The PDK used here is ASAP7 with modified .lib files: the timing, capacitance and power values were changed, while the .lef, .gds and wire RC files are unchanged. All results below are for the modified .lib, and differ from what the original PDK gives.

--- config.mk ---
export PLATFORM = asap7
export DESIGN_NAME = scan_test_controller
export DESIGN_NICKNAME = d
export VERILOG_FILES = /design/src/rtl/scan_test_controller.sv
export SDC_FILE = /design/constraint.sdc
export NUM_CORES = 1
export LEC_CHECK = 0
export BUFFER_PORTS_ARGS = -buffer_cell BUFx3_ASAP7_75t_R
export CORE_MARGIN = 1
export CORE_UTILIZATION = 50
export CORNER = TC
export CTS_CLUSTER_SIZE = 25
export DETAILED_ROUTE_END_ITERATION = 8
export GPL_ROUTABILITY_DRIVEN = 0
export PLACE_DENSITY = 0.87
export RECOVER_POWER = 25
export SLEW_MARGIN = 20
export SYNTH_ARGS = -nofsm -noshare
export SYNTH_HDL_FRONTEND = slang
export SYNTH_SLANG_ARGS = --single-unit
export TC_NLDM_LIB_FILES = /design/modified/asap7sc7p5t_AO_RVT_TT_nldm_211120.lib /design/modified/asap7sc7p5t_INVBUF_RVT_TT_nldm_220122.lib /design/modified/asap7sc7p5t_OA_RVT_TT_nldm_211120.lib /design/modified/asap7sc7p5t_SIMPLE_RVT_TT_nldm_211120.lib /design/modified/asap7sc7p5t_SEQ_RVT_TT_nldm_220123.lib
--- constraint.sdc ---
# times in ps, capacitances in fF
create_clock -name clk -period 270 [get_ports clk]
set_input_delay 27 -clock clk [delete_from_list [all_inputs] [get_ports clk]]
set_output_delay 27 -clock clk [all_outputs]
set_load 5 [all_outputs]
--- src/rtl/scan_test_controller.sv ---
// scan_test_controller: drives one load/capture/unload scan test and compares the unloaded chain
module scan_test_controller #(
  parameter int CHAIN_LEN      = 4,
  parameter int CAPTURE_CYCLES = 1
) (
  input  logic                 clk,
  input  logic                 rst,
  input  logic                 start,
  input  logic                 abort,
  input  logic [CHAIN_LEN-1:0] pattern,
  input  logic [CHAIN_LEN-1:0] expected,
  input  logic                 scan_out,
  output logic                 scan_en,
  output logic                 scan_in,
  output logic                 busy,
  output logic                 done,
  output logic                 pass,
  output logic [CHAIN_LEN-1:0] captured
);
  localparam logic [2:0] IDLE      = 3'd0;
  localparam logic [2:0] SHIFT_IN  = 3'd1;
  localparam logic [2:0] CAPTURE   = 3'd2;
  localparam logic [2:0] SHIFT_OUT = 3'd3;
  localparam logic [2:0] DONE      = 3'd4;
  localparam logic [4:0] LAST_SHIFT = 5'(CHAIN_LEN - 1);
  localparam logic [4:0] LAST_CAP   = 5'(CAPTURE_CYCLES - 1);
  logic [2:0] state, state_n;
  logic [4:0] phase;
  logic [CHAIN_LEN-1:0] pat_q, exp_q, cap_n;
  logic last, accept;
  always_comb begin
    last    = (state == CAPTURE) ? (phase == LAST_CAP) : (state == DONE) ? 1'b1 : (phase == LAST_SHIFT);
    accept  = (state == IDLE) && start && !abort;
    cap_n   = {captured[CHAIN_LEN-2:0], scan_out};
    state_n = (state == IDLE) ? (accept ? SHIFT_IN : IDLE) :
              abort ? IDLE :
              !last ? state :
              (state == SHIFT_IN) ? CAPTURE :
              (state == CAPTURE) ? SHIFT_OUT :
              (state == SHIFT_OUT) ? DONE : IDLE;
  end
  // pat_q doubles as the load shifter: its MSB is always the next bit to send
  always_ff @(posedge clk) begin
    if (!rst) begin
      state    <= IDLE;
      phase    <= '0;
      pat_q    <= '0;
      exp_q    <= '0;
      captured <= '0;
      pass     <= 1'b0;
    end else begin
      state <= state_n;
      phase <= (state_n != state || state == IDLE) ? 5'd0 : phase + 5'd1;
      if (accept) begin
        pat_q    <= pattern;
        exp_q    <= expected;
        captured <= '0;
        pass     <= 1'b0;
      end else if (state != IDLE && abort) begin
        captured <= '0;
        pass     <= 1'b0;
      end else if (state == SHIFT_IN) begin
        pat_q <= pat_q << 1;
      end else if (state == SHIFT_OUT) begin
        captured <= cap_n;
        if (last) pass <= (cap_n == exp_q);
      end
    end
  end
  assign scan_en = (state == SHIFT_IN) || (state == SHIFT_OUT);
  assign scan_in = (state == SHIFT_IN) && pat_q[CHAIN_LEN-1];
  assign busy    = (state != IDLE);
  assign done    = (state == DONE);
endmodule

--- asap7_excerpts/config.mk ---
# From asap7/config.mk (excerpt)
# A value set with ?= is a default, which the design's own settings replace.
export DONT_USE_CELLS          = *x1p*_ASAP7* *xp*_ASAP7*
export DONT_USE_CELLS          += SDF* ICG*
export IO_PLACER_H             ?= M4
export IO_PLACER_V             ?= M5
export MIN_ROUTING_LAYER       ?= M2
export MIN_CLK_ROUTING_LAYER   ?= M4
export MAX_ROUTING_LAYER       ?= M7
--- asap7_excerpts/tech.lef ---
# From asap7/lef/asap7_tech_1x_201209.lef (excerpt)
LAYER M1
  TYPE ROUTING ;
  DIRECTION VERTICAL ;
  PITCH 0.036 ;
  WIDTH 0.018 ;
END M1
LAYER M2
  TYPE ROUTING ;
  DIRECTION HORIZONTAL ;
  WIDTH 0.018 ;
  PITCH 0.045 0.036 ;
END M2
LAYER M3
  TYPE ROUTING ;
  DIRECTION VERTICAL ;
  PITCH 0.036 ;
  WIDTH 0.018 ;
END M3
LAYER M4
  TYPE ROUTING ;
  DIRECTION HORIZONTAL ;
  PITCH 0.048 ;
  WIDTH 0.024 ;
END M4
LAYER M5
  TYPE ROUTING ;
  DIRECTION VERTICAL ;
  PITCH 0.048 ;
  WIDTH 0.024 ;
END M5
LAYER M6
  TYPE ROUTING ;
  DIRECTION HORIZONTAL ;
  PITCH 0.064 ;
  WIDTH 0.032 ;
END M6
LAYER M7
  TYPE ROUTING ;
  DIRECTION VERTICAL ;
  PITCH 0.064 ;
  WIDTH 0.032 ;
  TYPE ROUTING ;
  DIRECTION VERTICAL ;
END M7
# From asap7/lef/asap7sc7p5t_28_R_1x_220121a.lef (excerpt)
SITE asap7sc7p5t
  CLASS CORE ;
  SIZE 0.054 BY 0.270 ;
END asap7sc7p5t
--- asap7_excerpts/setRC.tcl ---
# From asap7/setRC.tcl (excerpt)
# Resistance in kohm and capacitance in fF, per um of wire. Final timing uses extracted values instead.
set_layer_rc -layer M2 -resistance 4.62311E-02 -capacitance 1.84542E-01
set_layer_rc -layer M3 -resistance 3.63251E-02 -capacitance 1.53955E-01
set_layer_rc -layer M4 -resistance 2.03083E-02 -capacitance 1.89434E-01
set_layer_rc -layer M5 -resistance 1.93005E-02 -capacitance 1.71593E-01
set_layer_rc -layer M6 -resistance 1.18619E-02 -capacitance 1.76146E-01
set_layer_rc -layer M7 -resistance 1.25311E-02 -capacitance 1.47030E-01
set_wire_rc -signal -resistance 3.23151E-02 -capacitance 1.73323E-01
set_wire_rc -clock -resistance 5.13971E-02 -capacitance 1.44549E-01
--- asap7_excerpts/modified/cells.lib ---
/* Modified .lib (not the original ASAP7 values) */
/* An excerpt, not the whole library; the values are the modified ones that the flow read. Cells:
   for some kinds of gate, the type with the most total area after synthesis. Some cells of the
   worst setup path after layout are included. Some of that path's arcs have their delay table, with
   only the index points near the path's slews and loads. Further tables are examples, with their
   first few index points only. Units and nominal conditions, the same in each file, are given once.
   Everything else is left out. */
/* /design/modified/asap7sc7p5t_AO_RVT_TT_nldm_211120.lib (modified) */
library (asap7sc7p5t_AO_RVT_TT_nldm_211120) {
  delay_model : table_lookup;
  capacitive_load_unit (1,ff);
  leakage_power_unit : "1pW";
  time_unit : "1ps";
  voltage_unit : "1V";
  nom_voltage : 0.7;
  lu_table_template (delay_template_7x7_x1) {
    variable_1 : input_net_transition;
    variable_2 : total_output_net_capacitance;
  }
  cell (AOI221x1_ASAP7_75t_R) {
    area : 0.20412;
    leakage_power () {
      value : 118.513;
    }
    pin (Y) {
      direction : output;
      function : "(!A1 * !B1 * !C) + (!A1 * !B2 * !C) + (!A2 * !B1 * !C) + (!A2 * !B2 * !C)";
      timing () {
        related_pin : "A1";
        timing_sense : negative_unate;
        timing_type : combinational;
        cell_rise (delay_template_7x7_x1) {
          index_1 ("5, 10");
          index_2 ("0.72, 1.44, 2.88");
          values ( \
            "20.793, 27.0289, 39.3481", \
            "22.7059, 28.9935, 41.3633" \
          );
        }
      }
    }
    pin (A1) {
      direction : input;
      capacitance : 0.882277;
    }
    pin (A2) {
      direction : input;
      capacitance : 0.835462;
    }
    pin (B1) {
      direction : input;
      capacitance : 0.88196;
    }
    pin (B2) {
      direction : input;
      capacitance : 0.841105;
    }
    pin (C) {
      direction : input;
      capacitance : 0.869254;
    }
  }
}
/* /design/modified/asap7sc7p5t_INVBUF_RVT_TT_nldm_220122.lib (modified) */
library (asap7sc7p5t_INVBUF_RVT_TT_nldm_211120) {
  lu_table_template (delay_template_7x7_x1) {
    variable_1 : input_net_transition;
    variable_2 : total_output_net_capacitance;
  }
  cell (BUFx3_ASAP7_75t_R) {
    area : 0.08748;
    pin (Y) {
      direction : output;
      function : "A";
      timing () {
        related_pin : "A";
        timing_sense : positive_unate;
        timing_type : combinational;
        cell_rise (delay_template_7x7_x1) {
          index_1 ("10, 20, 40");
          index_2 ("1.44, 2.88, 5.76");
          values ( \
            "20.3585, 23.2087, 28.2289", \
            "24.2752, 27.097, 32.0836", \
            "30.4962, 33.4021, 38.4721" \
          );
        }
      }
    }
    pin (A) {
      direction : input;
      capacitance : 0.912905;
    }
  }
  cell (BUFx6f_ASAP7_75t_R) {
    area : 0.1458;
    leakage_power () {
      value : 351.974;
    }
    pin (Y) {
      direction : output;
      function : "A";
    }
    pin (A) {
      direction : input;
      capacitance : 1.74416;
    }
  }
  cell (INVx1_ASAP7_75t_R) {
    area : 0.04374;
    leakage_power () {
      value : 60.3674;
    }
    pin (Y) {
      direction : output;
      function : "!A";
      timing () {
        related_pin : "A";
        timing_sense : negative_unate;
        timing_type : combinational;
        cell_rise (delay_template_7x7_x1) {
          index_1 ("40, 80");
          index_2 ("1.44, 2.88");
          values ( \
            "19.6637, 26.8243", \
            "26.7171, 36.8037" \
          );
        }
      }
    }
    pin (A) {
      direction : input;
      capacitance : 0.923693;
    }
  }
}
/* /design/modified/asap7sc7p5t_OA_RVT_TT_nldm_211120.lib (modified) */
library (asap7sc7p5t_OA_RVT_TT_nldm_211120) {
  lu_table_template (delay_template_7x7_x1) {
    variable_1 : input_net_transition;
    variable_2 : total_output_net_capacitance;
  }
  power_lut_template (power_template_7x7_x1) {
    variable_1 : input_transition_time;
    variable_2 : total_output_net_capacitance;
  }
  cell (OA211x2_ASAP7_75t_R) {
    area : 0.11664;
    leakage_power () {
      value : 193.304;
    }
    pin (Y) {
      direction : output;
      function : "(A1 * B * C) + (A2 * B * C)";
      timing () {
        related_pin : "A1";
        timing_sense : positive_unate;
        timing_type : combinational;
        cell_rise (delay_template_7x7_x1) {
          index_1 ("5, 10, 20");
          index_2 ("1.44, 2.88");
          values ( \
            "25.2677, 29.289", \
            "26.6211, 30.6473", \
            "29.5938, 33.6056" \
          );
        }
      }
      internal_power () {
        related_pin : "C";
        when : "(!A1 * A2 * B)";
        rise_power (power_template_7x7_x1) {
          index_1 ("5, 10");
          index_2 ("1.44, 2.88, 5.76");
          values ( \
            "0.229888, 0.237439, 0.247087", \
            "0.22748, 0.235202, 0.245512" \
          );
        }
      }
    }
    pin (A1) {
      direction : input;
      capacitance : 0.517378;
    }
    pin (A2) {
      direction : input;
      capacitance : 0.547922;
    }
    pin (B) {
      direction : input;
      capacitance : 0.417441;
    }
    pin (C) {
      direction : input;
      capacitance : 0.428721;
    }
  }
}
/* /design/modified/asap7sc7p5t_SIMPLE_RVT_TT_nldm_211120.lib (modified) */
library (asap7sc7p5t_SIMPLE_RVT_TT_nldm_211120) {
  lu_table_template (delay_template_7x7_x1) {
    variable_1 : input_net_transition;
    variable_2 : total_output_net_capacitance;
  }
  power_lut_template (power_template_7x7_x1) {
    variable_1 : input_transition_time;
    variable_2 : total_output_net_capacitance;
  }
  cell (AND3x1_ASAP7_75t_R) {
    area : 0.08748;
    leakage_power () {
      value : 133.003;
    }
    pin (Y) {
      direction : output;
      function : "(A * B * C)";
      timing () {
        related_pin : "A";
        timing_sense : positive_unate;
        timing_type : combinational;
        cell_rise (delay_template_7x7_x1) {
          index_1 ("5, 10, 20, 40");
          index_2 ("0.72, 1.44, 2.88");
          values ( \
            "21.2461, 24.915, 31.1896", \
            "22.503, 26.2178, 32.4203", \
            "25.2831, 28.8912, 35.1547", \
            "30.0099, 33.7262, 40.0691" \
          );
        }
      }
      internal_power () {
        related_pin : "C";
        rise_power (power_template_7x7_x1) {
          index_1 ("5, 10, 20");
          index_2 ("0.72, 1.44, 2.88");
          values ( \
            "0.112495, 0.117402, 0.122677", \
            "0.108796, 0.113478, 0.118784", \
            "0.103342, 0.107591, 0.110226" \
          );
        }
      }
    }
    pin (A) {
      direction : input;
      capacitance : 0.57796;
    }
    pin (B) {
      direction : input;
      capacitance : 0.541955;
    }
    pin (C) {
      direction : input;
      capacitance : 0.541244;
    }
  }
  cell (NAND2x1_ASAP7_75t_R) {
    area : 0.08748;
    leakage_power () {
      value : 99.4467;
    }
    pin (Y) {
      direction : output;
      function : "(!A) + (!B)";
      timing () {
        related_pin : "A";
        timing_sense : negative_unate;
        timing_type : combinational;
        cell_rise (delay_template_7x7_x1) {
          index_1 ("5, 10");
          index_2 ("0.72, 1.44");
          values ( \
            "12.3487, 15.8761", \
            "14.3901, 18.0333" \
          );
        }
      }
    }
    pin (A) {
      direction : input;
      capacitance : 1.19812;
    }
    pin (B) {
      direction : input;
      capacitance : 1.1983;
    }
  }
  cell (NOR2x1_ASAP7_75t_R) {
    area : 0.08748;
    leakage_power () {
      value : 97.6547;
    }
    pin (Y) {
      direction : output;
      function : "(!A * !B)";
      timing () {
        related_pin : "A";
        timing_sense : negative_unate;
        timing_type : combinational;
        cell_rise (delay_template_7x7_x1) {
          index_1 ("5, 10, 20");
          index_2 ("0.72, 1.44, 2.88");
          values ( \
            "8.16661, 10.6354, 15.4988", \
            "9.48967, 11.9779, 16.8667", \
            "11.5903, 14.3591, 19.2741" \
          );
        }
      }
    }
    pin (A) {
      direction : input;
      capacitance : 1.41192;
    }
    pin (B) {
      direction : input;
      capacitance : 1.43422;
    }
  }
  cell (OR4x1_ASAP7_75t_R) {
    area : 0.10206;
    leakage_power () {
      value : 122.581;
    }
    pin (Y) {
      direction : output;
      function : "(A) + (B) + (C) + (D)";
      timing () {
        related_pin : "A";
        timing_sense : positive_unate;
        timing_type : combinational;
        cell_rise (delay_template_7x7_x1) {
          index_1 ("5, 10");
          index_2 ("0.72, 1.44, 2.88");
          values ( \
            "13.0916, 16.0653, 21.7136", \
            "14.7357, 17.6953, 23.3489" \
          );
        }
      }
    }
    pin (A) {
      direction : input;
      capacitance : 0.828683;
    }
    pin (B) {
      direction : input;
      capacitance : 0.767078;
    }
    pin (C) {
      direction : input;
      capacitance : 0.76141;
    }
    pin (D) {
      direction : input;
      capacitance : 0.788452;
    }
  }
  cell (XNOR2x2_ASAP7_75t_R) {
    area : 0.16038;
    leakage_power () {
      value : 210.518;
    }
    pin (Y) {
      direction : output;
      function : "(A * B) + (!A * !B)";
      timing () {
        related_pin : "A";
        timing_sense : positive_unate;
        timing_type : combinational;
        when : "B";
        cell_rise (delay_template_7x7_x1) {
          index_1 ("5, 10");
          index_2 ("1.44, 2.88, 5.76");
          values ( \
            "19.8862, 23.2423, 29.0058", \
            "20.9348, 24.2904, 30.055" \
          );
        }
      }
    }
    pin (A) {
      direction : input;
      capacitance : 1.37144;
    }
    pin (B) {
      direction : input;
      capacitance : 1.32589;
    }
  }
}
/* /design/modified/asap7sc7p5t_SEQ_RVT_TT_nldm_220123.lib (modified) */
library (asap7sc7p5t_SEQ_RVT_TT_nldm_220123) {
  lu_table_template (delay_template_7x7) {
    variable_1 : input_net_transition;
    variable_2 : total_output_net_capacitance;
  }
  power_lut_template (passive_power_template_7x1) {
    variable_1 : input_transition_time;
  }
  cell (DFFHQNx1_ASAP7_75t_R) {
    area : 0.2916;
    leakage_power () {
      value : 303.253;
    }
    pin (QN) {
      direction : output;
      function : "IQN";
    }
    pin (CLK) {
      direction : input;
      capacitance : 0.674125;
      internal_power () {
        when : "(!D * !QN)";
        fall_power (passive_power_template_7x1) {
          index_1 ("5, 10, 20");
          values ( \
            "0.665651, 0.66167, 0.654827" \
          );
        }
      }
    }
    pin (D) {
      direction : input;
      capacitance : 0.793527;
    }
    ff (IQN,IQNN) {
      clocked_on : "CLK";
      next_state : "!D";
    }
  }
  cell (DFFHQNx2_ASAP7_75t_R) {
    area : 0.30618;
    pin (QN) {
      direction : output;
      function : "IQN";
      timing () {
        related_pin : "CLK";
        timing_sense : non_unate;
        timing_type : rising_edge;
        cell_fall (delay_template_7x7) {
          index_1 ("20, 40, 80");
          index_2 ("2.88, 5.76");
          values ( \
            "95.2725, 108.423", \
            "103.195, 116.351", \
            "114.137, 127.293" \
          );
        }
      }
    }
    pin (CLK) {
      direction : input;
      capacitance : 0.6743;
    }
    pin (D) {
      direction : input;
      capacitance : 0.793821;
    }
    ff (IQN,IQNN) {
      clocked_on : "CLK";
      next_state : "!D";
    }
  }
}
Results with the modified .lib:
Cells and area after synthesis, for the excerpt's cell types
cells by type
  cell                           count  area (um^2)
  DFFHQNx1                       21     6.124
  AND3x1                         16     1.400
  OA211x2                        9      1.050
  NAND2x1                        10     0.875
  INVx1                          19     0.831
  XNOR2x2                        4      0.642
  BUFx6f                         4      0.583
  AOI221x1                       2      0.408
  OR4x1                          4      0.408
  NOR2x1                         3      0.262
  BUFx3                          1      0.087
  types not in the excerpt (15)  33     3.893
  all cells                      126    16.563

Worst setup path after layout, arc by arc
Extracted parasitics: loads include the wires, and delays are computed at the effective capacitance, not at the whole load.

start of the path
  path kind = reg-to-output
  launch clock arrival = 67.1 ps

arcs
  cell      pins       edge in and out  wire delay to the input (ps)  input slew (ps)  fanout  load capacitance (fF)  cell delay (ps)
  DFFHQNx2  CLK -> QN  rise -> fall     0.0                           61.1             4       5.47                   120.5
  INVx1     A -> Y     fall -> rise     0.3                           56.7             2       1.91                   25.2
  BUFx3     A -> Y     rise -> rise     0.2                           29.9             2       1.79                   28.0
  AND3x1    A -> Y     rise -> rise     0.1                           12.3             1       1.16                   25.4
  BUFx3     A -> Y     rise -> rise     0.1                           16.0             1       5.17                   29.3

end of the path
  arrival = 296.7 ps
  data required time = 243.0 ps
  setup slack = -53.7 ps

Results with the modified .lib:
==> metrics.md <==
| Metric | Value |
|---|---|
| Status | finished with violations |
| Violated checks | negative setup slack |
| Post-synth design cell area | 16.6 um^2 |
| Worst skew pair latency | 67 ps |
| Area fraction of the dominant cell type after synthesis | 0.370 |
| Seq/Total Area, Yosys | 0.370 |
| RSZ-0062 raised after global routing | yes |
| Switching power | 57.2 uW |
| Clock Skews | 8.02 ps |
| P_leak | 27.3 nW |
| Share of post-route cells with drive strength above 1 | 0.563 |
| Power after layout | 200 uW |
| Crit-path max cell delay | 121 ps |
| Clk root buf | BUFx2 |
| # DRC | 0 |
| Ranking of synthesized cells by area | DFFHQNx1 37%, AND3x1 8.5%, OA211x2 6.3% |
| Final hold vios | 0 |
| Clk slew on worst S/H paths | 61 ps |
| Post-synthesis cell count | 126 |
| Number of max-cap violations | 0 |
| Largest net degree at the start of global routing | 13 |
| Post-synth top cells | 21 x DFFHQNx1, 19 x INVx1, 16 x AND3x1 |
| Crit path top cell by count | BUFx3 |
| Port Buffer Count | 21 |
| Fin crit share | 1.20 |
| Routed Antenna Nets | 0 |
| Async SR Flop Fraction | 0 |
| Crit path arrival time | 297 ps |
| Fmax | 3.09 GHz |
| Design area | 23.5 um^2 |
| Hold_ws | 4.84 ps |
| Nets | 204 |
| Core Footprint | 32.5 um^2 |
| Comb power frac | 0.182 |
| Startpoint Class | flop |
| 1st-iter DRT viols | 30 |
| Peak supply drop | 0.00508 V |
| DPL Wire Length | 238 um |
| Die H | 7.76 um |
| Count leader, synth | DFFHQNx1 |
| Critical Path Fanout Max | 4 |
| Wirelength, routed | 361 um |
| CTS tree | built |
| Sinks on Clock Net | 21 |
| Hold crit path type | in -> reg |
| Switching Fraction | 0.286 |
| WL/cell | 1.56 um |
| Max-slew violation count | 0 |
| Post-synthesis register bit count | 21 |
| Max clock buf depth | 2 |
| Nature of the critical path endpoint | output pin |
| Final Setup Violations | 23 |
| CTS Buf Count | 3 |
| Syn-to-layout area delta | 41.9% |
| CTS HTree Levels | 1 |
| Crit path cell chain | INVx1, BUFx3, AND3x1, BUFx3 |
| Main synth FF type | DFFHQNx1 |
| Syn nets | 139 |
| Slew HR | 0.744 |
| Most area-hungry cell type in the Yosys netlist | DFFHQNx1 |
| Pwr Density | 8520 nW/um^2 |
| First-pass GRT wire length | 566 um |
| Ant. Diodes | 0 |
| Post-synthesis average cell area | 0.131 um^2 |
| Vias in the first global route | 1309 |
| Yosys cell types | 26 |
| Req. time, crit path | 243 ps |
| Vias | 1380 |
| Die footprint | 60.1 um^2 |
| Overflow after GRT | 0 |
| Sequential power share | 0.558 |
| Worst setup margin | -53.7 ps |
| First drt pass iteration count | 2 |
| GRT Util Overall | 0.0750 |
| Clk pwr share | 0.259 |
| Measured slew at the worst slew-check pin | 81.9 ps |
| Int Pwr | 143 uW |
| Via density | 5.95 |
| Fin crit period | 324 ps |
| Row Count | 21 |
| I/O pins | 22 |
| Post-Place Cell Area | 20.7 um^2 |
| Die X | 7.76 um |
| Slowest-stage cell, CP | DFFHQNx2 |
| Initial Util | 0.510 |
| Syn. warnings | 1 |
| Critical path class | reg -> out |
stage by stage:
| step | cells | setup TNS [ps] | utilization | setup WS [ps] |
|---|---|---|---|---|
| finish | 232 | -678 | 0.724 | -53.7 |
| global route | 232 | -840 | 0.724 | -62.4 |
| floorplan | 126 | -141 | - | -19.9 |
| detailed placement | 200 | -196 | 0.637 | -26.2 |
| CTS | 228 | -528 | 0.714 | -45.9 |
| global placement | 200 | -111 | 0.637 | -15.5 |
cells by family (layout without fill, tap and decap cells):
logic type / count (synthesis) / in the layout / share of synthesized area
and+or+nand+nor: 44 / 44 / 0.252
DFF: 21 / 21 / 0.370
AOI/OAI and AO/OA: 28 / 28 / 0.212
buffers and inverters: 26 / 90 / 0.0986
xor gates and xnor gates: 7 / 7 / 0.0678
area by class of cell:
cell class | instances | area [um^2]
multi-input cells | 79 | 8.91
inverters | 20 | 0.933
fillers | 146 | 8.95
repair buffers | 66 | 6.02
clock buffers | 3 | 0.219
flip-flops and latches | 21 | 6.14
well taps | 42 | 1.22
clock inverters | 1 | 0.0583
registers in the layout, indices dropped and copies added, names as in the netlist:
register	cells
phase	5
exp_q	4
pass	1
state	3
captured	4
pat_q	4
what timing repair did:
| item | in CTS | in global routing |
|---|---|---|
| endpoints found under the setup margin | 24 | 24 |
| pin swaps | 12 | 4 |
| hold buffers | 16 | 1 |
| cloned | 1 | 0 |
| gates resized for setup | 13 | 1 |
| hold endpoints to repair | 12 | 1 |
| setup buffers | 7 | 3 |
worst max-delay path, delay by kind of cell, from the launching register on:
family / cells / cell delay [ps]
flops: 1 / 121
buf+inv: 3 / 83
simple gates: 1 / 25
power groups by stage:
stage	combinational [mW]	clock (mW)	sequential, mW
3_5_place_dp	0.0283	0	0.117
6_report	0.0365	0.0519	0.112
5_1_grt	0.0375	0.0545	0.112
2_1_floorplan	0.0203	0	0.116
3_3_place_gp	0.0280	0	0.117
4_1_cts	0.0359	0.0514	0.112
layout by cell type, fill, tap and decap left out:
master / n
AO31x2: 1
OA211x2: 9
XNOR2x2: 4
BUFx2: 22
OR4x1: 4
AO22x1: 1
OAI21x1: 1
AO21x1: 3
AND2x2: 5
INVx2: 2
AND2x4: 1
AOI21x1: 1
INVx4: 1
AOI221x1: 2
AND4x1: 3
AOI22x1: 1
AND3x2: 3
OAI22x1: 3
BUFx3: 38
AND3x1: 13
NAND3x2: 1
BUFx6f: 9
OR3x2: 1
OA21x2: 6
DFFHQNx2: 1
XOR2x2: 3
DFFHQNx1: 20
INVx1: 18
NAND2x1: 10
NOR2x1: 3
per-layer routing:
metal  GRT usage  up-vias  wire length, um  part of all wire
M2         0.153      708              119              0.33
M6             0        0                0                 0
M3         0.153       97              184              0.51
M5        0.0349        0               16             0.044
M4        0.0273       18               40              0.11
M1             -      557                -                 -
M7             0        -                0                 0
final timing paths:
kind	startpoint	end	slack (ps)	depth (start not counted)
max	state[2]	done	-54	4
min	pattern[2]	pat_q[2]	5	5
max reg2reg	state[0]	phase[2]	-43	6
min reg2reg	pat_q[0]	pat_q[1]	91	2
Power figures use the tool's default switching activity.
